Note: the PDK is modified. The flow below ran on ASAP7 with modified .lib files, in which the cells' delays, pin capacitances and power were randomly rescaled. The results are therefore not those of the original ASAP7. The other PDK files (.lef, .gds, wire RC) are unchanged.

===== config.mk =====
export PLATFORM = asap7
export DESIGN_NAME = imem_loader
export DESIGN_NICKNAME = d
export VERILOG_FILES = /design/src/rtl/imem_loader_pkg.sv /design/src/rtl/uart_rx_byte.sv /design/src/rtl/imem_loader.sv
export SDC_FILE = /design/constraint.sdc
export NUM_CORES = 1
export LEC_CHECK = 0
export BUFFER_PORTS_ARGS = -buffer_cell BUFx2_ASAP7_75t_R
export CAP_MARGIN = 25
export CORE_ASPECT_RATIO = 0.5
export CORE_MARGIN = 2.5
export CORE_UTILIZATION = 55
export CORNER = WC
export CTS_CLUSTER_SIZE = 30
export DETAILED_ROUTE_END_ITERATION = 16
export PLACE_DENSITY_LB_ADDON = 0.25
export SYNTH_ARGS = -nofsm -noshare
export SYNTH_HDL_FRONTEND = slang
export SYNTH_SLANG_ARGS = --single-unit
export TNS_END_PERCENT = 20
export WC_NLDM_LIB_FILES = /design/modified/asap7sc7p5t_AO_RVT_SS_nldm_211120.lib /design/modified/asap7sc7p5t_INVBUF_RVT_SS_nldm_220122.lib /design/modified/asap7sc7p5t_OA_RVT_SS_nldm_211120.lib /design/modified/asap7sc7p5t_SIMPLE_RVT_SS_nldm_211120.lib /design/modified/asap7sc7p5t_SEQ_RVT_SS_nldm_220123.lib

===== constraint.sdc =====
# times in ps, capacitances in fF
create_clock -name clk -period 1965 [get_ports clk]
set_clock_uncertainty 20 [all_clocks]
set_input_delay 393 -clock clk [delete_from_list [all_inputs] [get_ports clk]]
set_output_delay 393 -clock clk [all_outputs]
set_load 2 [all_outputs]

===== src/rtl/imem_loader_pkg.sv =====
// Shared types and constants for the serial instruction-memory loader.
// Optional checksum verification is enabled by defining IMEM_LOADER_CHECKSUM_EN.
package imem_loader_pkg;

  typedef enum logic [2:0] {
    SYNC,
    CNT_LO,
    CNT_HI,
    DATA,
    CSUM,
    DONE,
    ERR
  } loader_state_t;

  typedef enum logic [1:0] {
    RX_IDLE,
    RX_START,
    RX_DATA,
    RX_STOP
  } rx_state_t;

  localparam logic [7:0] LOADER_SYNC_BYTE = 8'hA5;

endpackage


===== src/rtl/uart_rx_byte.sv =====
// 8N1 UART byte receiver, LSB first, with a double-flopped input and glitch
// rejection on the start bit; reports each byte as valid or stop-bit error.
module uart_rx_byte
  import imem_loader_pkg::*;
#(
  parameter int CLKS_PER_BIT = 434
) (
  input  logic       clk,
  input  logic       reset,
  input  logic       rx,
  output logic       byte_valid,
  output logic [7:0] byte_data,
  output logic       byte_err
);

  localparam int CW = $clog2(CLKS_PER_BIT + 1);
  localparam logic [CW-1:0] HALF_LAST = CW'(CLKS_PER_BIT / 2 - 1);
  localparam logic [CW-1:0] BIT_LAST  = CW'(CLKS_PER_BIT - 1);

  rx_state_t     state, state_next;
  logic [CW-1:0] cnt, cnt_next;
  logic [2:0]    bit_idx, bit_idx_next;
  logic [7:0]    shift, shift_next;
  logic          valid_next, err_next;
  logic          rx_meta, rx_sync, rx_prev;

  // NOTE: sequential state uses non-blocking assignments so every register
  // samples the pre-edge values of the others, independent of statement order.
  // The synchronizer resets to the idle (high) level so reset release never
  // looks like a start-bit edge.
  always_ff @(posedge clk or negedge reset) begin
    if (!reset) begin
      rx_meta    <= 1'b1;
      rx_sync    <= 1'b1;
      rx_prev    <= 1'b1;
      state      <= RX_IDLE;
      cnt        <= '0;
      bit_idx    <= '0;
      shift      <= '0;
      byte_valid <= 1'b0;
      byte_err   <= 1'b0;
    end else begin
      rx_meta    <= rx;
      rx_sync    <= rx_meta;
      rx_prev    <= rx_sync;
      state      <= state_next;
      cnt        <= cnt_next;
      bit_idx    <= bit_idx_next;
      shift      <= shift_next;
      byte_valid <= valid_next;
      byte_err   <= err_next;
    end
  end

  // NOTE: every combinational output gets a default first, so no path through
  // the case statement can leave a value unassigned and infer a latch.
  always_comb begin
    state_next   = state;
    cnt_next     = cnt;
    bit_idx_next = bit_idx;
    shift_next   = shift;
    valid_next   = 1'b0;
    err_next     = 1'b0;
    unique case (state)
      RX_IDLE: begin
        if (rx_prev && !rx_sync) begin
          state_next = RX_START;
          cnt_next   = '0;
        end
      end
      RX_START: begin
        if (cnt == HALF_LAST) begin
          cnt_next     = '0;
          bit_idx_next = '0;
          state_next   = rx_sync ? RX_IDLE : RX_DATA;
        end else begin
          cnt_next = cnt + 1'b1;
        end
      end
      RX_DATA: begin
        if (cnt == BIT_LAST) begin
          cnt_next   = '0;
          shift_next = {rx_sync, shift[7:1]};
          if (bit_idx == 3'd7) state_next = RX_STOP;
          else                 bit_idx_next = bit_idx + 3'd1;
        end else begin
          cnt_next = cnt + 1'b1;
        end
      end
      RX_STOP: begin
        if (cnt == BIT_LAST) begin
          cnt_next   = '0;
          state_next = RX_IDLE;
          valid_next = rx_sync;
          err_next   = !rx_sync;
        end else begin
          cnt_next = cnt + 1'b1;
        end
      end
      default: state_next = RX_IDLE;
    endcase
  end

  assign byte_data = shift;

endmodule


===== src/rtl/imem_loader.sv =====
// Framed serial program loader: writes 32-bit words into instruction memory and
// releases the core after a good image. Define IMEM_LOADER_CHECKSUM_EN to verify the checksum.
module imem_loader
  import imem_loader_pkg::*;
#(
  parameter int          CLKS_PER_BIT = 434,
  parameter logic [31:0] BASE_ADDR    = 32'h0,
  parameter int          MAX_WORDS    = 256
) (
  input  logic        clk,
  input  logic        reset,
  input  logic        rx,
  output logic        im_wr_en,
  output logic [31:0] im_wr_addr,
  output logic [31:0] im_wr_data,
  output logic        core_enable,
  output logic        core_reset,
  output logic        load_done,
  output logic        load_err
);

  localparam logic [16:0] MAX_N = 17'(MAX_WORDS);

  loader_state_t state, state_next;
  logic          byte_valid, byte_err;
  logic [7:0]    byte_data;
  logic [7:0]    count_lo;
  logic [15:0]   count, word_idx, count_rx;
  logic [1:0]    byte_idx;
  logic [23:0]   word_buf;
  logic          is_sync;
`ifdef IMEM_LOADER_CHECKSUM_EN
  logic [7:0]    csum;
`endif

  uart_rx_byte #(.CLKS_PER_BIT(CLKS_PER_BIT)) u_rx (
    .clk        (clk),
    .reset      (reset),
    .rx         (rx),
    .byte_valid (byte_valid),
    .byte_data  (byte_data),
    .byte_err   (byte_err)
  );

  assign is_sync  = byte_valid && (byte_data == LOADER_SYNC_BYTE);
  assign count_rx = {byte_data, count_lo};

  always_ff @(posedge clk or negedge reset) begin
    if (!reset) state <= SYNC;
    else        state <= state_next;
  end

  always_comb begin
    state_next = state;
    unique case (state)
      SYNC, DONE, ERR: if (is_sync) state_next = CNT_LO;
      CNT_LO: begin
        if (byte_err)        state_next = ERR;
        else if (byte_valid) state_next = CNT_HI;
      end
      CNT_HI: begin
        if (byte_err) state_next = ERR;
        else if (byte_valid) begin
          if ({1'b0, count_rx} > MAX_N) state_next = ERR;
          else if (count_rx == 16'd0)   state_next = CSUM;
          else                          state_next = DATA;
        end
      end
      DATA: begin
        if (byte_err) state_next = ERR;
        else if (byte_valid && byte_idx == 2'd3 && word_idx + 16'd1 == count)
          state_next = CSUM;
      end
      CSUM: begin
        if (byte_err) state_next = ERR;
        else if (byte_valid) begin
`ifdef IMEM_LOADER_CHECKSUM_EN
          state_next = (byte_data == csum) ? DONE : ERR;
`else
          state_next = DONE;
`endif
        end
      end
      default: state_next = SYNC;
    endcase
  end

  // Bytes arrive LSB-first into the top of word_buf, so after three shifts
  // byte 0 sits in [7:0] and the fourth byte completes the word on top.
  always_ff @(posedge clk or negedge reset) begin
    if (!reset) begin
      im_wr_en   <= 1'b0;
      im_wr_addr <= '0;
      im_wr_data <= '0;
      count_lo   <= '0;
      count      <= '0;
      word_idx   <= '0;
      byte_idx   <= '0;
      word_buf   <= '0;
    end else begin
      im_wr_en <= 1'b0;
      if (byte_valid) begin
        unique case (state)
          SYNC, DONE, ERR: begin
            if (is_sync) begin
              count_lo <= '0;
              count    <= '0;
              word_idx <= '0;
              byte_idx <= '0;
            end
          end
          CNT_LO: count_lo <= byte_data;
          CNT_HI: count    <= count_rx;
          DATA: begin
            byte_idx <= byte_idx + 2'd1;
            if (byte_idx == 2'd3) begin
              im_wr_en   <= 1'b1;
              im_wr_addr <= BASE_ADDR + {14'b0, word_idx, 2'b00};
              im_wr_data <= {byte_data, word_buf};
              word_idx   <= word_idx + 16'd1;
            end else begin
              word_buf <= {byte_data, word_buf[23:8]};
            end
          end
          default: ;
        endcase
      end
    end
  end

`ifdef IMEM_LOADER_CHECKSUM_EN
  always_ff @(posedge clk or negedge reset) begin
    if (!reset) csum <= '0;
    else if (is_sync && (state == SYNC || state == DONE || state == ERR))
      csum <= '0;
    else if (byte_valid && (state == CNT_LO || state == CNT_HI || state == DATA))
      csum <= csum ^ byte_data;
  end
`endif

  assign load_done   = (state == DONE);
  assign core_reset  = (state == DONE);
  assign core_enable = (state == DONE);
  assign load_err    = (state == ERR);

endmodule

===== asap7_excerpts/config.mk =====
# Excerpt of asap7/config.mk
# A value set with ?= is a default, which the design's own settings replace.
export DONT_USE_CELLS          = *x1p*_ASAP7* *xp*_ASAP7*
export DONT_USE_CELLS          += SDF* ICG*
export MIN_ROUTING_LAYER       ?= M2
export MIN_CLK_ROUTING_LAYER   ?= M4
export MAX_ROUTING_LAYER       ?= M7

===== asap7_excerpts/tech.lef =====
# Excerpt of asap7/lef/asap7_tech_1x_201209.lef
LAYER M1
  TYPE ROUTING ;
  DIRECTION VERTICAL ;
  PITCH 0.036 ;
  WIDTH 0.018 ;
END M1
LAYER M2
  TYPE ROUTING ;
  DIRECTION HORIZONTAL ;
  WIDTH 0.018 ;
  PITCH 0.045 0.036 ;
END M2
LAYER M3
  TYPE ROUTING ;
  DIRECTION VERTICAL ;
  PITCH 0.036 ;
  WIDTH 0.018 ;
END M3
LAYER M4
  TYPE ROUTING ;
  DIRECTION HORIZONTAL ;
  PITCH 0.048 ;
  WIDTH 0.024 ;
END M4
LAYER M5
  TYPE ROUTING ;
  DIRECTION VERTICAL ;
  PITCH 0.048 ;
  WIDTH 0.024 ;
END M5
LAYER M6
  TYPE ROUTING ;
  DIRECTION HORIZONTAL ;
  PITCH 0.064 ;
  WIDTH 0.032 ;
END M6
LAYER M7
  TYPE ROUTING ;
  DIRECTION VERTICAL ;
  PITCH 0.064 ;
  WIDTH 0.032 ;
  TYPE ROUTING ;
  DIRECTION VERTICAL ;
END M7
# Excerpt of asap7/lef/asap7sc7p5t_28_R_1x_220121a.lef
SITE asap7sc7p5t
  CLASS CORE ;
  SIZE 0.054 BY 0.270 ;
END asap7sc7p5t

===== asap7_excerpts/setRC.tcl =====
# Excerpt of asap7/setRC.tcl
# kohm/um and fF/um, for estimates until the routed wires are extracted.
set_layer_rc -layer M2 -resistance 4.62311E-02 -capacitance 1.84542E-01
set_layer_rc -layer M3 -resistance 3.63251E-02 -capacitance 1.53955E-01
set_layer_rc -layer M4 -resistance 2.03083E-02 -capacitance 1.89434E-01
set_layer_rc -layer M5 -resistance 1.93005E-02 -capacitance 1.71593E-01
set_layer_rc -layer M6 -resistance 1.18619E-02 -capacitance 1.76146E-01
set_layer_rc -layer M7 -resistance 1.25311E-02 -capacitance 1.47030E-01
set_wire_rc -signal -resistance 3.23151E-02 -capacitance 1.73323E-01
set_wire_rc -clock -resistance 5.13971E-02 -capacitance 1.44549E-01

===== asap7_excerpts/modified/cells.lib =====
/* modified .lib: these are not the original PDK's values */
/* An excerpt, not the whole library; the values are the modified ones that the flow read. Cells:
   for some kinds of gate, the type with the most total area after synthesis of run 1. Some cells of
   the worst setup path after layout of run 1 are included. Some of that path's arcs have their
   delay table, with only the index points near the path's slews and loads. Further tables are
   examples, with their first few index points only. Units and nominal conditions, the same in each
   file, are given once. Other cells, attributes and tables are omitted. */
/* /design/modified/asap7sc7p5t_AO_RVT_SS_nldm_211120.lib (modified) */
library (asap7sc7p5t_AO_RVT_SS_nldm_211120) {
  delay_model : table_lookup;
  capacitive_load_unit (1,ff);
  leakage_power_unit : "1pW";
  time_unit : "1ps";
  voltage_unit : "1V";
  nom_voltage : 0.63;
  lu_table_template (delay_template_7x7_x1) {
    variable_1 : input_net_transition;
    variable_2 : total_output_net_capacitance;
  }
  cell (AOI21x1_ASAP7_75t_R) {
    area : 0.11664;
    leakage_power () {
      value : 1392.75;
    }
    pin (Y) {
      direction : output;
      function : "(!A1 * !B) + (!A2 * !B)";
      timing () {
        related_pin : "A1";
        timing_sense : negative_unate;
        timing_type : combinational;
        cell_rise (delay_template_7x7_x1) {
          index_1 ("5, 10, 20");
          index_2 ("0.36, 0.72");
          values ( \
            "14.333, 17.2582", \
            "15.7477, 18.6943", \
            "18.4252, 21.5157" \
          );
        }
      }
    }
    pin (A1) {
      direction : input;
      capacitance : 1.24563;
    }
    pin (A2) {
      direction : input;
      capacitance : 1.07128;
    }
    pin (B) {
      direction : input;
      capacitance : 1.29028;
    }
  }
}
/* /design/modified/asap7sc7p5t_INVBUF_RVT_SS_nldm_220122.lib (modified) */
library (asap7sc7p5t_INVBUF_RVT_SS_nldm_211120) {
  lu_table_template (delay_template_7x7_x1) {
    variable_1 : input_net_transition;
    variable_2 : total_output_net_capacitance;
  }
  cell (BUFx2_ASAP7_75t_R) {
    area : 0.0729;
    leakage_power () {
      value : 1640.73;
    }
    pin (Y) {
      direction : output;
      function : "A";
      timing () {
        related_pin : "A";
        timing_sense : positive_unate;
        timing_type : combinational;
        cell_fall (delay_template_7x7_x1) {
          index_1 ("20, 40, 80");
          index_2 ("5.76, 11.52, 23.04");
          values ( \
            "50.513, 66.6102, 97.829", \
            "58.2909, 74.2211, 105.367", \
            "71.2871, 87.4718, 118.578" \
          );
        }
      }
    }
    pin (A) {
      direction : input;
      capacitance : 0.7091;
    }
  }
  cell (INVx1_ASAP7_75t_R) {
    area : 0.04374;
    leakage_power () {
      value : 452.581;
    }
    pin (Y) {
      direction : output;
      function : "!A";
    }
    pin (A) {
      direction : input;
      capacitance : 0.64243;
    }
  }
  cell (INVx6_ASAP7_75t_R) {
    area : 0.11664;
    pin (Y) {
      direction : output;
      function : "!A";
      timing () {
        related_pin : "A";
        timing_sense : negative_unate;
        timing_type : combinational;
        cell_rise (delay_template_7x7_x1) {
          index_1 ("80, 160");
          index_2 ("46.08, 92.16");
          values ( \
            "122.23, 194.426", \
            "164.728, 238.24" \
          );
        }
      }
    }
    pin (A) {
      direction : input;
      capacitance : 3.58742;
    }
  }
}
/* /design/modified/asap7sc7p5t_OA_RVT_SS_nldm_211120.lib (modified) */
library (asap7sc7p5t_OA_RVT_SS_nldm_211120) {
  lu_table_template (delay_template_7x7_x1) {
    variable_1 : input_net_transition;
    variable_2 : total_output_net_capacitance;
  }
  power_lut_template (power_template_7x7_x1) {
    variable_1 : input_transition_time;
    variable_2 : total_output_net_capacitance;
  }
  cell (OA21x2_ASAP7_75t_R) {
    area : 0.10206;
    leakage_power () {
      value : 1722.02;
    }
    pin (Y) {
      direction : output;
      function : "(A1 * B) + (A2 * B)";
      timing () {
        related_pin : "A2";
        timing_sense : positive_unate;
        timing_type : combinational;
        cell_rise (delay_template_7x7_x1) {
          index_1 ("80, 160, 320");
          index_2 ("1.44, 2.88");
          values ( \
            "51.5207, 57.4606", \
            "65.3174, 71.3428", \
            "83.9106, 90.8309" \
          );
        }
      }
      internal_power () {
        related_pin : "B";
        when : "(!A1 * A2)";
        rise_power (power_template_7x7_x1) {
          index_1 ("5, 10");
          index_2 ("1.44, 2.88");
          values ( \
            "0.151419, 0.158071", \
            "0.149301, 0.155718" \
          );
        }
      }
    }
    pin (A1) {
      direction : input;
      capacitance : 0.610476;
    }
    pin (A2) {
      direction : input;
      capacitance : 0.64608;
    }
    pin (B) {
      direction : input;
      capacitance : 0.632614;
    }
  }
}
/* /design/modified/asap7sc7p5t_SIMPLE_RVT_SS_nldm_211120.lib (modified) */
library (asap7sc7p5t_SIMPLE_RVT_SS_nldm_211120) {
  lu_table_template (delay_template_7x7_x1) {
    variable_1 : input_net_transition;
    variable_2 : total_output_net_capacitance;
  }
  power_lut_template (power_template_7x7_x1) {
    variable_1 : input_transition_time;
    variable_2 : total_output_net_capacitance;
  }
  cell (AND2x2_ASAP7_75t_R) {
    area : 0.08748;
    leakage_power () {
      value : 1490.58;
    }
    pin (Y) {
      direction : output;
      function : "(A * B)";
    }
    pin (A) {
      direction : input;
      capacitance : 0.425121;
    }
    pin (B) {
      direction : input;
      capacitance : 0.465869;
    }
  }
  cell (AND3x1_ASAP7_75t_R) {
    area : 0.08748;
    pin (Y) {
      direction : output;
      function : "(A * B * C)";
      timing () {
        related_pin : "C";
        timing_sense : positive_unate;
        timing_type : combinational;
        cell_rise (delay_template_7x7_x1) {
          index_1 ("160, 320");
          index_2 ("1.44, 2.88");
          values ( \
            "64.9009, 75.9212", \
            "79.1971, 90.852" \
          );
        }
      }
    }
    pin (A) {
      direction : input;
      capacitance : 0.521235;
    }
    pin (B) {
      direction : input;
      capacitance : 0.485576;
    }
    pin (C) {
      direction : input;
      capacitance : 0.484826;
    }
  }
  cell (NAND2x1_ASAP7_75t_R) {
    area : 0.08748;
    leakage_power () {
      value : 948.507;
    }
    pin (Y) {
      direction : output;
      function : "(!A) + (!B)";
      timing () {
        related_pin : "B";
        timing_sense : negative_unate;
        timing_type : combinational;
        cell_fall (delay_template_7x7_x1) {
          index_1 ("40, 80");
          index_2 ("1.44, 2.88");
          values ( \
            "27.8723, 37.6279", \
            "36.2467, 49.7366" \
          );
        }
      }
      internal_power () {
        related_pin : "B";
        rise_power (power_template_7x7_x1) {
          index_1 ("5, 10");
          index_2 ("0.72, 1.44");
          values ( \
            "0.226058, 0.233128", \
            "0.216773, 0.225627" \
          );
        }
      }
    }
    pin (A) {
      direction : input;
      capacitance : 0.943397;
    }
    pin (B) {
      direction : input;
      capacitance : 0.942933;
    }
  }
  cell (NOR2x1_ASAP7_75t_R) {
    area : 0.08748;
    leakage_power () {
      value : 757.417;
    }
    pin (Y) {
      direction : output;
      function : "(!A * !B)";
      timing () {
        related_pin : "A";
        timing_sense : negative_unate;
        timing_type : combinational;
        cell_rise (delay_template_7x7_x1) {
          index_1 ("5, 10, 20");
          index_2 ("0.72, 1.44, 2.88");
          values ( \
            "15.897, 21.1981, 31.6846", \
            "17.7576, 23.098, 33.6276", \
            "20.9785, 26.3589, 36.9525" \
          );
        }
      }
    }
    pin (A) {
      direction : input;
      capacitance : 0.930803;
    }
    pin (B) {
      direction : input;
      capacitance : 0.946097;
    }
  }
  cell (OR3x1_ASAP7_75t_R) {
    area : 0.08748;
    leakage_power () {
      value : 697.009;
    }
    pin (Y) {
      direction : output;
      function : "(A) + (B) + (C)";
      timing () {
        related_pin : "C";
        timing_sense : positive_unate;
        timing_type : combinational;
        cell_fall (delay_template_7x7_x1) {
          index_1 ("40, 80");
          index_2 ("0.72, 1.44");
          values ( \
            "69.9461, 77.6663", \
            "78.2062, 86.2284" \
          );
        }
      }
    }
    pin (A) {
      direction : input;
      capacitance : 0.680982;
    }
    pin (B) {
      direction : input;
      capacitance : 0.63352;
    }
    pin (C) {
      direction : input;
      capacitance : 0.634166;
    }
  }
  cell (TIEHIx1_ASAP7_75t_R) {
    area : 0.04374;
    leakage_power () {
      value : 1.19623;
    }
    pin (H) {
      direction : output;
      function : "1";
    }
  }
  cell (XNOR2x2_ASAP7_75t_R) {
    area : 0.16038;
    leakage_power () {
      value : 2361.57;
    }
    pin (Y) {
      direction : output;
      function : "(A * B) + (!A * !B)";
      timing () {
        related_pin : "A";
        timing_sense : positive_unate;
        timing_type : combinational;
        when : "B";
        cell_rise (delay_template_7x7_x1) {
          index_1 ("5, 10");
          index_2 ("1.44, 2.88, 5.76");
          values ( \
            "30.6146, 36.2645, 46.0266", \
            "31.8851, 37.5371, 47.3001" \
          );
        }
      }
    }
    pin (A) {
      direction : input;
      capacitance : 1.24502;
    }
    pin (B) {
      direction : input;
      capacitance : 1.18513;
    }
  }
}
/* /design/modified/asap7sc7p5t_SEQ_RVT_SS_nldm_220123.lib (modified) */
library (asap7sc7p5t_SEQ_RVT_SS_nldm_220123) {
  lu_table_template (delay_template_7x7) {
    variable_1 : input_net_transition;
    variable_2 : total_output_net_capacitance;
  }
  power_lut_template (passive_power_template_7x1) {
    variable_1 : input_transition_time;
  }
  cell (DFFASRHQNx1_ASAP7_75t_R) {
    area : 0.37908;
    leakage_power () {
      value : 3083.38;
    }
    pin (QN) {
      direction : output;
      function : "IQN";
      timing () {
        related_pin : "CLK";
        timing_sense : non_unate;
        timing_type : rising_edge;
        cell_fall (delay_template_7x7) {
          index_1 ("20, 40");
          index_2 ("5.76, 11.52, 23.04");
          values ( \
            "176.77, 221.218, 300.311", \
            "186.154, 230.649, 309.717" \
          );
        }
      }
    }
    pin (CLK) {
      direction : input;
      capacitance : 0.455681;
      internal_power () {
        when : "(!D * !RESETN * !SETN * !QN)";
        rise_power (passive_power_template_7x1) {
          index_1 ("5, 10, 20");
          values ( \
            "0.214391, 0.212803, 0.210288" \
          );
        }
      }
    }
    pin (D) {
      direction : input;
      capacitance : 0.554202;
    }
    pin (RESETN) {
      direction : input;
      capacitance : 0.739226;
    }
    pin (SETN) {
      direction : input;
      capacitance : 1.07773;
    }
    ff (IQN,IQNN) {
      clear : "!SETN";
      clocked_on : "CLK";
      next_state : "!D";
      preset : "!RESETN";
    }
  }
}

# results with the modified .lib
=== After elaboration in Yosys (flattened, before gate mapping) ===
Cells that the tools add are included.

* Word-level logic and storage cells: 117
* Input bits: 3
* Output and inout port bits: 69
* Flip-flop bits (word level): 145

* Equal/unequal tests: 27
* Mux-type cells: 42
* Add/subtract/negate cells: 4
* Reductions and logical operators: 24
* Bitwise operators: 1
* $lt $le $gt $ge: 1

{| class="wikitable"
|+ Operators with widths
! kind !! count
|-
| one-hot mux 16 bit (2 select lines) || 2
|-
| 2-to-1 mux 3 bit || 14
|-
| 2-to-1 mux 16 bit || 2
|-
| 2-to-1 mux 9 bit || 3
|-
| one-hot mux 9 bit (3 select lines) || 1
|-
| adder 16 x 1 -> 16 bit, second input constant || 1
|-
| equality test 16 bit || 1
|-
| greater-than comparator 16 x 9 -> 1 bit, second input constant || 1
|-
| zero test 16 bit || 1
|-
| one-hot mux 8 bit (2 select lines) || 1
|-
| one-hot mux 3 bit (5 select lines) || 1
|-
| AND reduction 3 bit || 5
|-
| 2-to-1 mux 2 bit || 7
|-
| equality test 3 bit, second input constant || 4
|-
| inequality test 2 x 1 -> 1 bit, second input constant || 5
|-
| AND reduction 5 bit || 2
|-
| adder 9 x 1 -> 9 bit, second input constant || 1
|-
| equality test 9 x 8 -> 1 bit, second input constant || 1
|-
| equality test 9 bit, second input constant || 1
|-
| inequality test 3 x 1 -> 1 bit, second input constant || 3
|-
| equality test 8 bit, second input constant || 1
|-
| 2-to-1 mux 8 bit || 1
|-
| one-hot mux 2 bit (4 select lines) || 1
|-
| AND reduction 4 bit || 2
|-
| other kinds (20) || 37
|}

=== Logic depth before layout (Yosys ltp) ===
Gate-level depths: netlist of run 1.

* Depth in word-level cells: 6
* Depth in mapped cells: 10
* Mapped depth without buffers: 8

=== Hierarchy ===
Synthesis of run 1 repeated with hierarchy kept, for this count alone.

* Cell total of the unflattened synthesis: 740
* Area, all modules: 108.271 um^2

{| class="wikitable"
|+ Modules (own cells, without submodules)
! module !! sequential area each (um^2) !! area each (um^2) !! cells an instance !! times used
|-
| imem_loader || 44.731 || 88.530 || 608 || 1
|-
| uart_rx_byte || 10.235 || 19.741 || 132 || 1
|}

=== Worst setup path after synthesis of run 1 ===
Ideal clock, no wire load.

* Path kind: reg-to-reg
* Start point: register word_idx[0]
* End point: register state[2]
* Slack: 979.0 ps
* Buffers on the path: 1
* Data arrival time: 913.1 ps
* Stages on the path, launching flop included: 10
* Clock period less this slack: 986.0 ps
* Path through: DFFASRHQNx1 -> OR5x1 -> BUFx3 -> OR5x1 -> OR3x2 -> XNOR2x1 -> OR5x1 -> OA31x2 -> OR4x1 -> OAI21x1

* Longest elaborated chain between the ends: 5

{| class="wikitable"
|+ Ends and longest elaborated chain
! what !! RTL line !! RTL
|-
| from (decl) || imem_loader.sv:28 || <nowiki>logic [15:0] count, word_idx, count_rx;</nowiki>
|-
| from (signal assigned) || imem_loader.sv:120 || <nowiki>word_idx <= word_idx + 16'd1;</nowiki>
|-
| adder 16 x 1 -> 16 bit || imem_loader.sv:71 || <nowiki>else if (byte_valid && byte_idx == 2'd3 && word_idx + 16'd1 == count)</nowiki>
|-
| equality test 16 bit || imem_loader.sv:71 ||
|-
| logical AND 1 bit || imem_loader.sv:71 ||
|-
| inequality test 3 x 2 -> 1 bit (no source line) || - ||
|-
| AND reduction 5 bit (no source line) || - ||
|-
| to (signal assigned) || imem_loader.sv:50 || <nowiki>else state <= state_next;</nowiki>
|-
| to (decl) || imem_loader.sv:24 || <nowiki>loader_state_t state, state_next;</nowiki>
|}

No other way between the ends.
A chain may end at the register's enable or synchronous reset.

=== Worst setup path in the final report of run 1 ===
* Start point: register state[0]
* End point: register im_wr_addr[16]

* Longest elaborated chain between the ends: 2

{| class="wikitable"
|+ Ends and longest elaborated chain
! what !! RTL line !! RTL
|-
| equality test 3 x 2 -> 1 bit || imem_loader.sv:103 || <nowiki>unique case (state)</nowiki>
|-
| AND reduction 3 bit (no source line) || - ||
|-
| to (signal assigned) || imem_loader.sv:118 || <nowiki>im_wr_addr <= BASE_ADDR + {14'b0, word_idx, 2'b00};</nowiki>
|-
| to (decl) || imem_loader.sv:14 || <nowiki>output logic [31:0] im_wr_addr,</nowiki>
|}

No other way between the ends.

=== Use of the excerpt's cells after synthesis of run 1 ===
{| class="wikitable"
|+ Cells by type
! library cell !! count !! total area (um^2)
|-
| DFFASRHQNx1 || 145 || 54.967
|-
| OA21x2 || 55 || 5.613
|-
| NAND2x1 || 59 || 5.161
|-
| AOI21x1 || 40 || 4.666
|-
| AND2x2 || 48 || 4.199
|-
| INVx1 || 87 || 3.805
|-
| BUFx2 || 48 || 3.499
|-
| OR3x1 || 37 || 3.237
|-
| XNOR2x2 || 15 || 2.406
|-
| AND3x1 || 19 || 1.662
|-
| NOR2x1 || 9 || 0.787
|-
| TIEHIx1 || 1 || 0.044
|-
| types not in the excerpt (23) || 140 || 16.082
|-
| total || 703 || 106.128
|}

=== Worst setup path after layout of run 1, arc by arc ===
With extracted wires. A load is pins plus wire; the timer also models wire resistance, so a delay can differ from the table's value at that load.

* Path kind: reg-to-reg
* Clock arrival at the launching flip-flop: 160.3 ps

{| class="wikitable"
|+ Arc by arc
! library cell !! arc !! edge in and out !! wire delay to the input (ps) !! input transition (ps) !! fanout !! load (fF) !! cell delay (ps) !! output arrival (ps)
|-
| DFFASRHQNx1 || CLK->QN || rise->fall || 0.0 || 28.5 || 13 || 10.81 || 219.1 || 379.4
|-
| INVx1 || A->Y || fall->rise || 1.3 || 191.1 || 8 || 6.61 || 161.6 || 542.3
|-
| AND3x1 || C->Y || rise->rise || 0.4 || 205.7 || 3 || 2.42 || 76.4 || 619.2
|-
| NAND2x1 || B->Y || rise->fall || 0.4 || 49.4 || 2 || 1.55 || 30.6 || 650.2
|-
| OR3x1 || C->Y || fall->fall || 0.2 || 40.7 || 1 || 0.72 || 70.1 || 720.4
|-
| BUFx2 || A->Y || fall->fall || 0.0 || 30.1 || 10 || 15.62 || 78.8 || 799.3
|-
| INVx6 || A->Y || fall->rise || 5.1 || 102.5 || 71 || 61.09 || 144.9 || 949.3
|-
| BUFx2 || A->Y || rise->rise || 27.3 || 269.8 || 36 || 31.34 || 189.2 || 1,165.8
|-
| OA21x2 || A2->Y || rise->rise || 6.0 || 270.0 || 1 || 0.61 || 74.3 || 1,246.1
|}

* Data arrival time: 1,246.1 ps
* Data required time: 2,060.9 ps
* Slack: 814.8 ps

# results with the modified .lib
==> results of run 1 <==
[metrics by stage]
stage | hold WS (ps) | area [µm²] | total power (W)
final | 80.1 | 122 | 0.000142
after detailed placement | 80.8 | 116 | 0.0000584
after floorplan | 79.9 | 113 | 0.0000567
after CTS | 80.0 | 122 | 0.000143
after global placement | 80.5 | 116 | 0.0000582
after global routing | 83.4 | 122 | 0.000147
[power by group through the flow]
stage | clock, W | sequential (W) | combinational, W
4_1_cts | 0.0000854 | 0.0000428 | 0.0000146
5_1_grt | 0.0000881 | 0.0000430 | 0.0000156
3_5_place_dp | 0 | 0.0000439 | 0.0000146
6_report | 0.0000850 | 0.0000428 | 0.0000146
3_3_place_gp | 0 | 0.0000438 | 0.0000144
2_1_floorplan | 0 | 0.0000436 | 0.0000131
[final cells by class]
type / instances / area (µm²) / area share
clock buffer: 25 / 5.26 / 0.0432
multi-input combinational: 419 / 43.6 / 0.358
inverter: 88 / 3.92 / 0.0322
tap: 70 / 2.04 / 0.0167
timing repair buffer: 61 / 4.56 / 0.0374
clock inverter: 7 / 0.510 / 0.00418
sequential: 145 / 55.0 / 0.451
tie: 161 / 7.04 / 0.0577
[final timing paths]
kind                               from                end  slack (ps)
max                            state[0]     im_wr_addr[16]         815
min in group asynchronous         reset      im_wr_addr[5]         219
min reg2reg                u_rx.rx_meta       u_rx.rx_sync          80
max in group asynchronous         reset  u_rx.byte_data[6]        1429
max reg2reg                    state[0]     im_wr_addr[16]         815
min                        u_rx.rx_meta       u_rx.rx_sync          80
[cells in the mapped netlist]
cell,number
DFFASRHQNx1,145
TIEHIx1,1
OA211x2,4
NAND2x1,59
NAND3x1,1
AOI22x1,1
AOI21x1,40
OR3x2,1
BUFx3,1
AO221x1,1
AOI211x1,1
OR2x2,10
AO32x1,7
OAI21x1,28
NOR2x1,9
TIELOx1,1
AO21x1,27
OR4x1,15
OA31x2,1
AND5x1,1
INVx1,87
BUFx2,48
OR5x1,6
OR3x1,37
INVx2,1
XOR2x2,14
AND2x2,48
XNOR2x1,1
AND3x1,19
XNOR2x2,15
OAI22x1,9
AO22x1,4
OA21x2,55
OA22x2,1
AND4x1,4
[logic make-up after synthesis]
| family | after synthesis |
|---|---|
| and+or+nand+nor | 210 |
| xor gates and xnor gates | 30 |
| other | 2 |
| buffers and inverters | 137 |
| AOI/OAI and AO/OA | 179 |
| DFF | 145 |
[metal layers]
metal / wire length (µm) / part of all wire / vias up / track usage
M4: 192 / 0.097 / 74 / 0.0186
M1: - / - / 2531 / -
M5: 46 / 0.023 / 0 / 0.0132
M7: 0 / 0 / - / 0
M3: 976 / 0.49 / 439 / 0.127
M2: 767 / 0.39 / 3890 / 0.160
M6: 0 / 0 / 0 / 0
[state kept, by name (all words and copies together) (netlist names), 2 cells and up]
name	cells
byte_idx	2
count	16
u_rx.state	2
state	3
word_idx	16
im_wr_data	32
u_rx.cnt	9
word_buf	24
u_rx.byte_data	8
im_wr_addr	16
count_lo	8
u_rx.bit_idx	3
[layout by cell type (no fill, tap or decap), drive strengths merged, types with 14 or more instances in the layout]
master	n
DFFASRHQN	145
NAND2	59
INV	95
OAI21	28
OR4	15
TIEHI	145
TIELO	16
AO21	27
AOI21	40
XOR2	14
BUF	86
OR3	38
XNOR2	16
AND3	19
OA21	55
AND2	48
==> reports/results.tsv, run 1 <==
stage	metric	value	unit
floorplan	initial_core_util	0.573	
timing	worst_slack	815	ps
logic_synthesis	synth-compound-area-share	0.187	
global_route	grt_pass1_vias	6072	
critical_path	critPathRequiredTime	2061	ps
clocking	clock_path_buffers	2	
logic_synthesis	ys_ff_latch	145	
timing	setup_viol	0	
timing	fin_crit	1150	ps
global_route	grt_overflow	0	
timing	hold_viol_final	0	
pwr	p_seq_frac	0.300	
finish	final_layout_size_suffix_gt1_frac	0.268	
floorplan	die_y	14.8	µm
logic_synthesis	ys_warn_count	1	
detailed_routing	vias_per_cell	7.10	
logic_synthesis	syn_inst	703	
min_path	hp-class	flip-flop to flip-flop	
floorplan	die_width	24.6	µm
logic_synthesis	synth_fa_ha_area_frac	0	
placement	dp_hpwl	1440	µm
placement	io_buffer_count	55	
run	max_cap_viol_count	0	
detailed_routing	first_pass_iters	4	
clocking	insertion_delay	161	ps
timing	max_freq	0.869	GHz
pwr	clkPwrFrac	0.597	
logic_synthesis	synth.area.top_cells	DFFASRHQNx1, OA21x2, NAND2x1	
critical_path	cp_slowest_cell	DFFASRHQNx1	
timing	worst-slew-pin-transition	276	ps
logic_synthesis	ys_types	35	
pwr	switchingPower	0.0000405	W
critical_path	worst-path-max-fanout	71	
clocking	htreeDepth	4	
min_path	min_path_cells	1	
clocking	clkTransAtPathRegs	29	ps
clocking	cts.sinks	145	
critical_path	cp_top_family	buffers and inverters	
logic_synthesis	syn_area	106	µm²
critical_path	cp_cell_sequence	INVx1 > AND3x1 > NAND2x1 > OR3x1 > BUFx2 > INVx6 > BUFx2 > OA21x2	
detailed_routing	wl_per_cell	2.03	µm
clocking	cts_root_buf	BUFx4	
pwr	max-vdd-ir-drop	0.000611	V
pwr	power_frac_comb	0.103	
critical_path	end_kind	flip-flop	
placement	dp_slack	842	ps
detailed_routing	drc	0	
critical_path	cp.depth	8	
finish	antenna_cells	0	
placement	dpl.cell_count	944	
global_route	grt_max_degree	97	
detailed_routing	routed_wl	1980	µm
finish	fillers	949	
logic_synthesis	synth_comb_area_leader	compound AO/OA/AOI/OAI gates	
logic_synthesis	synth_simple_gate_area_share	0.178	
finish	area_growth	14.9	%
critical_path	path_buf_inv	4	
timing	period_share	0.585	
finish	final_cells	976	
clocking	post-cts-setup-buffers	0	
timing	slew_headroom	0.137	
logic_synthesis	synth_area_leader_cell	DFFASRHQNx1	
finish	final_util	0.658	
logic_synthesis	synth-xor-area-share	0.0455	
critical_path	slowest_delay	219	ps
logic_synthesis	yosysSeqAreaShare	0.518	
clocking	ctsResizeCount	0	
critical_path	path_class	flip-flop to flip-flop	
global_route	grt_pass1_wl	3190	µm
finish	nNetsFinal	896	
logic_synthesis	synth_top_area_frac	0.518	
floorplan	io_pins	72	
status	outcome	finished clean	
pwr	p_leak	1090	nW
pwr	swShare	0.284	
timing	rsz0062_at_grt	no	
timing	drv_slew	0	
floorplan	core_area	185	µm²
placement	place.gp.congestion	0.556	
logic_synthesis	synth.avg_cell_area	0.151	µm²
critical_path	cp-start-kind	flip-flop	
detailed_routing	num_vias	6934	
critical_path	critPathArrivalTime	1246	ps
pwr	p_per_area	1170	nW/µm²
clocking	ctsHoldBuffers	0	
floorplan	die_area	365	µm²
detailed_routing	dr.first_iter.drc_count	278	
pwr	p_int	0.000101	W
clocking	cts_tree	done	
timing	setup_tns	0	ps
global_route	grt.total_usage	0.0654	
critical_path	cp_common_cell	BUFx2	
clocking	cts_buffers	17	
detailed_routing	ant_nets	0	
critical_path	reg2reg_depth	8	
floorplan	row_count	35	
No activity file was read; power rests on OpenSTA's default activity.
==> inputs of run 2 (changes only) <==
==> constraint.sdc (replaced) <==
# times in ps, capacitances in fF
create_clock -name clk -period 1110 [get_ports clk]
set_clock_uncertainty 20 [all_clocks]
set_input_delay 222 -clock clk [delete_from_list [all_inputs] [get_ports clk]]
set_output_delay 222 -clock clk [all_outputs]
set_load 2 [all_outputs]
# results with the modified .lib
==> reports/results.tsv, run 2 (synthesized netlist as in run 1, its figures left out) <==
stage	metric	value	unit	change
status	outcome	finished clean		
timing	setup_tns	0	ps	unchanged
finish	nNetsFinal	902		+0.67%
min_path	hp-class	input port to async pin		
pwr	p_int	0.000171	W	+69%
detailed_routing	vias_per_cell	7.07		-0.47%
clocking	ctsResizeCount	0		unchanged
global_route	grt_pass1_wl	3250	µm	+1.9%
critical_path	path_class	flip-flop to flip-flop		
placement	place.gp.congestion	0.553		-0.63%
timing	period_share	0.905		+0.319
placement	io_buffer_count	55		unchanged
timing	setup_viol	0		unchanged
timing	worst-slew-pin-transition	278	ps	+2.24 ps
floorplan	row_count	35		unchanged
pwr	switchingPower	0.0000725	W	+79%
detailed_routing	ant_nets	0		unchanged
floorplan	core_area	185	µm²	unchanged
pwr	swShare	0.297		+0.0122
finish	top_register	im_wr_data		
clocking	cts_root_buf	BUFx4		
critical_path	cp_common_cell	OR5x1		
detailed_routing	first_pass_iters	4		unchanged
pwr	p_per_area	2000	nW/µm²	+71%
timing	hold_viol_final	0		unchanged
finish	largest_reg_flops	32		unchanged
critical_path	cp_cell_sequence	OR5x1 > OR5x1 > OR3x2 > XNOR2x1 > OR5x1 > OA31x2 > OR4x1 > OAI21x1		
pwr	p_seq_frac	0.310		+0.010
placement	dp_hpwl	1460	µm	+1.4%
detailed_routing	wl_per_cell	2.06	µm	+1.3%
run	max_cap_viol_count	0		unchanged
detailed_routing	routed_wl	2020	µm	+1.9%
finish	register_area	55.0	µm²	unchanged
floorplan	die_y	14.8	µm	unchanged
clocking	clock_path_buffers	2		unchanged
clocking	htreeDepth	4		unchanged
critical_path	path_buf_inv	0		-4
floorplan	io_pins	72		unchanged
placement	dp_slack	123	ps	-719 ps
critical_path	worst-path-max-fanout	7		-90%
global_route	grt_overflow	0		unchanged
finish	fillers	949		unchanged
pwr	power_frac_comb	0.107		+0.004
clocking	ctsHoldBuffers	0		unchanged
floorplan	die_area	365	µm²	unchanged
clocking	cts_tree	done		
clocking	cts.sinks	145		unchanged
timing	rsz0062_at_grt	no		
timing	max_freq	0.996	GHz	+15%
pwr	max-vdd-ir-drop	0.00118	V	+92%
detailed_routing	dr.first_iter.drc_count	278		unchanged
detailed_routing	num_vias	6937		+0.043%
finish	multi_input_area	43.6	µm²	unchanged
critical_path	end_kind	flip-flop		
critical_path	cp_top_family	simple AND/OR/NAND/NOR gates		
critical_path	slowest_delay	181	ps	-38 ps
finish	antenna_cells	0		unchanged
finish	layout_common_cells	DFFASRHQNx1, TIEHIx1, INVx1		
detailed_routing	drc	0		unchanged
clocking	clkTransAtPathRegs	30	ps	about the same
floorplan	die_width	24.6	µm	unchanged
global_route	grt_pass1_vias	6220		+2.4%
pwr	clkPwrFrac	0.584		-0.013
critical_path	critPathArrivalTime	1092	ps	-154 ps
floorplan	initial_core_util	0.573		unchanged
finish	final_layout_size_suffix_gt1_frac	0.273		+0.00511
pwr	p_leak	1100	nW	+1.0%
clocking	insertion_delay	162	ps	about the same
global_route	grt.total_usage	0.0668		+0.00141
clocking	post-cts-setup-buffers	0		unchanged
timing	drv_slew	0		unchanged
critical_path	cp-start-kind	flip-flop		
timing	fin_crit	1004	ps	-146 ps
finish	area_growth	15.4	%	
critical_path	critPathRequiredTime	1198	ps	-863 ps
timing	worst_slack	106	ps	-709 ps
clocking	cts_buffers	17		unchanged
timing	slew_headroom	0.130		-0.00699
global_route	grt_max_degree	97		unchanged
critical_path	cp_slowest_cell	DFFASRHQNx1		
finish	largest_registers	im_wr_data: 32 flops, word_buf: 24 flops		
==> run 2: cell types whose count changed in the layout (fill, tap and decap cells not counted), sizes merged <==
cell,change
BUF,+5
==> run 2: power groups by stage <==
stage	combinational, W	clock, W	sequential [W]
CTS	0.0000254	0.000143	0.0000757
finish	0.0000261	0.000143	0.0000757
global placement	0.0000250	0	0.0000775
detailed placement	0.0000253	0	0.0000775
floorplan	0.0000226	0	0.0000770
global route	0.0000276	0.000148	0.0000760
==> run 2: final timing paths <==
path	end	cells after the start	slack, ps	startpoint
min	im_wr_addr[16]	1	34	reset
max reg2reg	state[2]	8	106	word_idx[1]
min reg2reg	u_rx.rx_sync	1	81	u_rx.rx_meta
max in group asynchronous	count[5]	3	791	reset
min in group clk	u_rx.rx_meta	1	34	rx
max	state[2]	8	106	word_idx[1]
==> run 2: stage by stage <==
step	hold slack, ps	std cells	power, W	instance area [µm²]	utilization
6_report	34.0	981	0.000244	122	0.661
5_1_grt	25.6	981	0.000252	122	0.661
4_1_cts	31.4	980	0.000245	122	0.659
3_5_place_dp	81.9	949	0.000103	117	0.629
3_3_place_gp	80.4	949	0.000102	117	0.629
2_1_floorplan	79.9	862	0.0000996	113	-
==> run 2: cell type report <==
| cell class | instances | area share |
|---|---|---|
| tie cells | 161 | 0.0575 |
| multi-input cells | 419 | 0.356 |
| inverters | 88 | 0.0320 |
| flip-flops and latches | 145 | 0.449 |
| clock inverters | 7 | 0.00500 |
| clock buffers | 24 | 0.0392 |
| repair buffers | 67 | 0.0443 |
| well taps | 70 | 0.0167 |
==> run 2: routing by layer <==
layer / track usage / vias up / share of wire / wire (µm)
M4: 0.0228 / 76 / 0.11 / 218
M1: - / 2542 / - / -
M6: 0 / 0 / 0 / 0
M3: 0.132 / 481 / 0.50 / 1000
M2: 0.158 / 3838 / 0.37 / 748
M5: 0.0119 / 0 / 0.024 / 48
M7: 0 / - / 0 / 0
==> run 2: worst register-to-register path, stage delays in order (launching register included) <==
cell and delay (ps):
DFFASRHQNx1 181, OR5x1 135, OR5x1 160, OR3x2 118, XNOR2x1 40, OR5x1 114, OA31x2 65, OR4x1 100
OAI21x1 18
==> inputs of run 3 (changes only) <==
==> constraint.sdc (replaced) <==
# times in ps, capacitances in fF
create_clock -name clk -period 1110 [get_ports clk]
set_clock_uncertainty 20 [all_clocks]
set_input_delay 0 -clock clk [delete_from_list [all_inputs] [get_ports clk]]
set_output_delay 0 -clock clk [all_outputs]
set_load 2 [all_outputs]
# results with the modified .lib
==> reports/results.tsv, run 3 (synthesized netlist as in run 1, its figures left out) <==
stage	metric	value	unit	change
pwr	p_per_area	1940	nW/µm²	-2.6%
clocking	cts_root_buf	BUFx4		
timing	worst-slew-pin-transition	280	ps	+1.87 ps
pwr	total_power	0.000239	W	-2.3%
timing	max_freq	0.988	GHz	-0.82%
global_route	grt.total_usage	0.0672		+0.000356
finish	final_layout_size_suffix_gt1_frac	0.278		+0.00511
timing	rsz0062_at_grt	no		
detailed_routing	drc	0		unchanged
timing	setup_tns	0	ps	unchanged
placement	dp_hpwl	1440	µm	-0.93%
timing	slew_headroom	0.124		-0.00585
critical_path	cp-start-kind	flip-flop		
critical_path	critPathArrivalTime	1099	ps	+7 ps
detailed_routing	routed_wl	2040	µm	+0.79%
detailed_routing	dr.first_iter.drc_count	148		-47%
min_path	hp-class	input port to async pin		
critical_path	path_class	flip-flop to flip-flop		
detailed_routing	ant_nets	0		unchanged
run	max_cap_viol_count	0		unchanged
finish	largest_reg_flops	32		unchanged
global_route	grt_pass1_vias	6204		-0.26%
placement	place.gp.congestion	0.553		about the same
floorplan	die_area	365	µm²	unchanged
clocking	htreeDepth	4		unchanged
floorplan	die_width	24.6	µm	unchanged
finish	antenna_cells	0		unchanged
clocking	clock_path_buffers	2		unchanged
floorplan	die_y	14.8	µm	unchanged
clocking	insertion_delay	160	ps	-2 ps
finish	nNetsFinal	913		+1.2%
clocking	cts.sinks	145		unchanged
clocking	cts_tree	done		
finish	layout_common_cells	DFFASRHQNx1, TIEHIx1, INVx1		
global_route	grt_overflow	0		unchanged
pwr	p_leak	1100	nW	-0.13%
placement	dp_slack	117	ps	-5.91 ps
placement	io_buffer_count	55		unchanged
pwr	max-vdd-ir-drop	0.00119	V	+0.93%
floorplan	initial_core_util	0.573		unchanged
finish	area_growth	15.7	%	
timing	period_share	0.912		+0.00744
timing	hold_viol_final	0		unchanged
clocking	clkTransAtPathRegs	29	ps	about the same
status	outcome	finished clean		
detailed_routing	num_vias	7018		+1.2%
floorplan	io_pins	72		unchanged
floorplan	row_count	35		unchanged
placement	dpl.cell_count	948		-0.11%
finish	largest_registers	im_wr_data: 32 flops, word_buf: 24 flops		
timing	drv_slew	0		unchanged
detailed_routing	first_pass_iters	4		unchanged
global_route	grt_max_degree	107		+10%
detailed_routing	wl_per_cell	2.05	µm	-0.43%
finish	top_register	im_wr_data		
floorplan	core_area	185	µm²	unchanged
timing	worst_slack	97.4	ps	-8.25 ps
global_route	grt_pass1_wl	3250	µm	about the same
timing	fin_crit	1013	ps	+8.25 ps
clocking	cts_buffers	17		unchanged
timing	setup_viol	0		unchanged
finish	final_cells	993		+1.2%
critical_path	critPathRequiredTime	1196	ps	-2 ps
critical_path	end_kind	flip-flop		
critical_path	worst-path-max-fanout	7		unchanged
finish	fillers	954		+0.53%
detailed_routing	vias_per_cell	7.07		about the same
-- run 3: what timing repair did --
item                                   in CTS  in global routing
setup buffers                               0                  0
hold buffers                               12                  1
setup endpoints to repair                   0                  0
endpoints found under the hold margin     107                  3
-- run 3: layer usage --
| layer | track usage | wire (µm) |
|---|---|---|
| M4 | 0.0203 | 216 |
| M3 | 0.131 | 1010 |
| M7 | 0 | 0 |
| M6 | 0 | 0 |
| M5 | 0.0134 | 48 |
| M2 | 0.163 | 761 |
-- run 3: critical path, stage by stage, from the launching register on --
cell and delay [ps]:
DFFASRHQNx1 185, OR5x1 136, OR5x1 161, OR3x2 117, XNOR2x1 40, OR5x1 114
OA31x2 65, OR4x1 97, OAI21x1 18
-- run 3: final timing paths --
check / start / to / slack, ps / cells after the start
hold reg to reg: u_rx.rx_meta / u_rx.rx_sync / 83 / 1
setup reg to reg: word_idx[1] / state[2] / 97 / 8
min in group clk: rx / u_rx.rx_meta / 23 / 8
setup / recovery: word_idx[1] / state[2] / 97 / 8
hold / removal: reset / im_wr_addr[5] / 21 / 7
max in group asynchronous: reset / u_rx.rx_sync / 892 / 7
-- run 3: layout make-up --
| class | count | area, µm² | share of cell area |
|---|---|---|---|
| well taps | 70 | 2.04 | 0.0166 |
| clock inverters | 13 | 0.962 | 0.00784 |
| inverters | 88 | 3.92 | 0.0319 |
| flip-flops and latches | 145 | 55.0 | 0.448 |
| clock buffers | 19 | 4.24 | 0.0346 |
| repair buffers | 78 | 5.98 | 0.0487 |
| tie cells | 161 | 7.04 | 0.0573 |
| multi-input cells | 419 | 43.6 | 0.355 |
-- run 3: report_power, final --
part / internal (W) / switching (W) / total (W)
logic: 0.0000111 / 0.0000144 / 0.0000263
clock network: 0.0000826 / 0.0000541 / 0.000137
registers: 0.0000713 / 0.00000421 / 0.0000757
-- run 3: stage by stage --
stage / hold slack [ps] / area, µm² / utilization
detailed placement: -15.0 / 117 / 0.629
floorplan: -78.3 / 113 / -
global route: 20.4 / 123 / 0.663
finish: 20.9 / 123 / 0.663
CTS: 2.01 / 123 / 0.662
global placement: -15.6 / 117 / 0.629
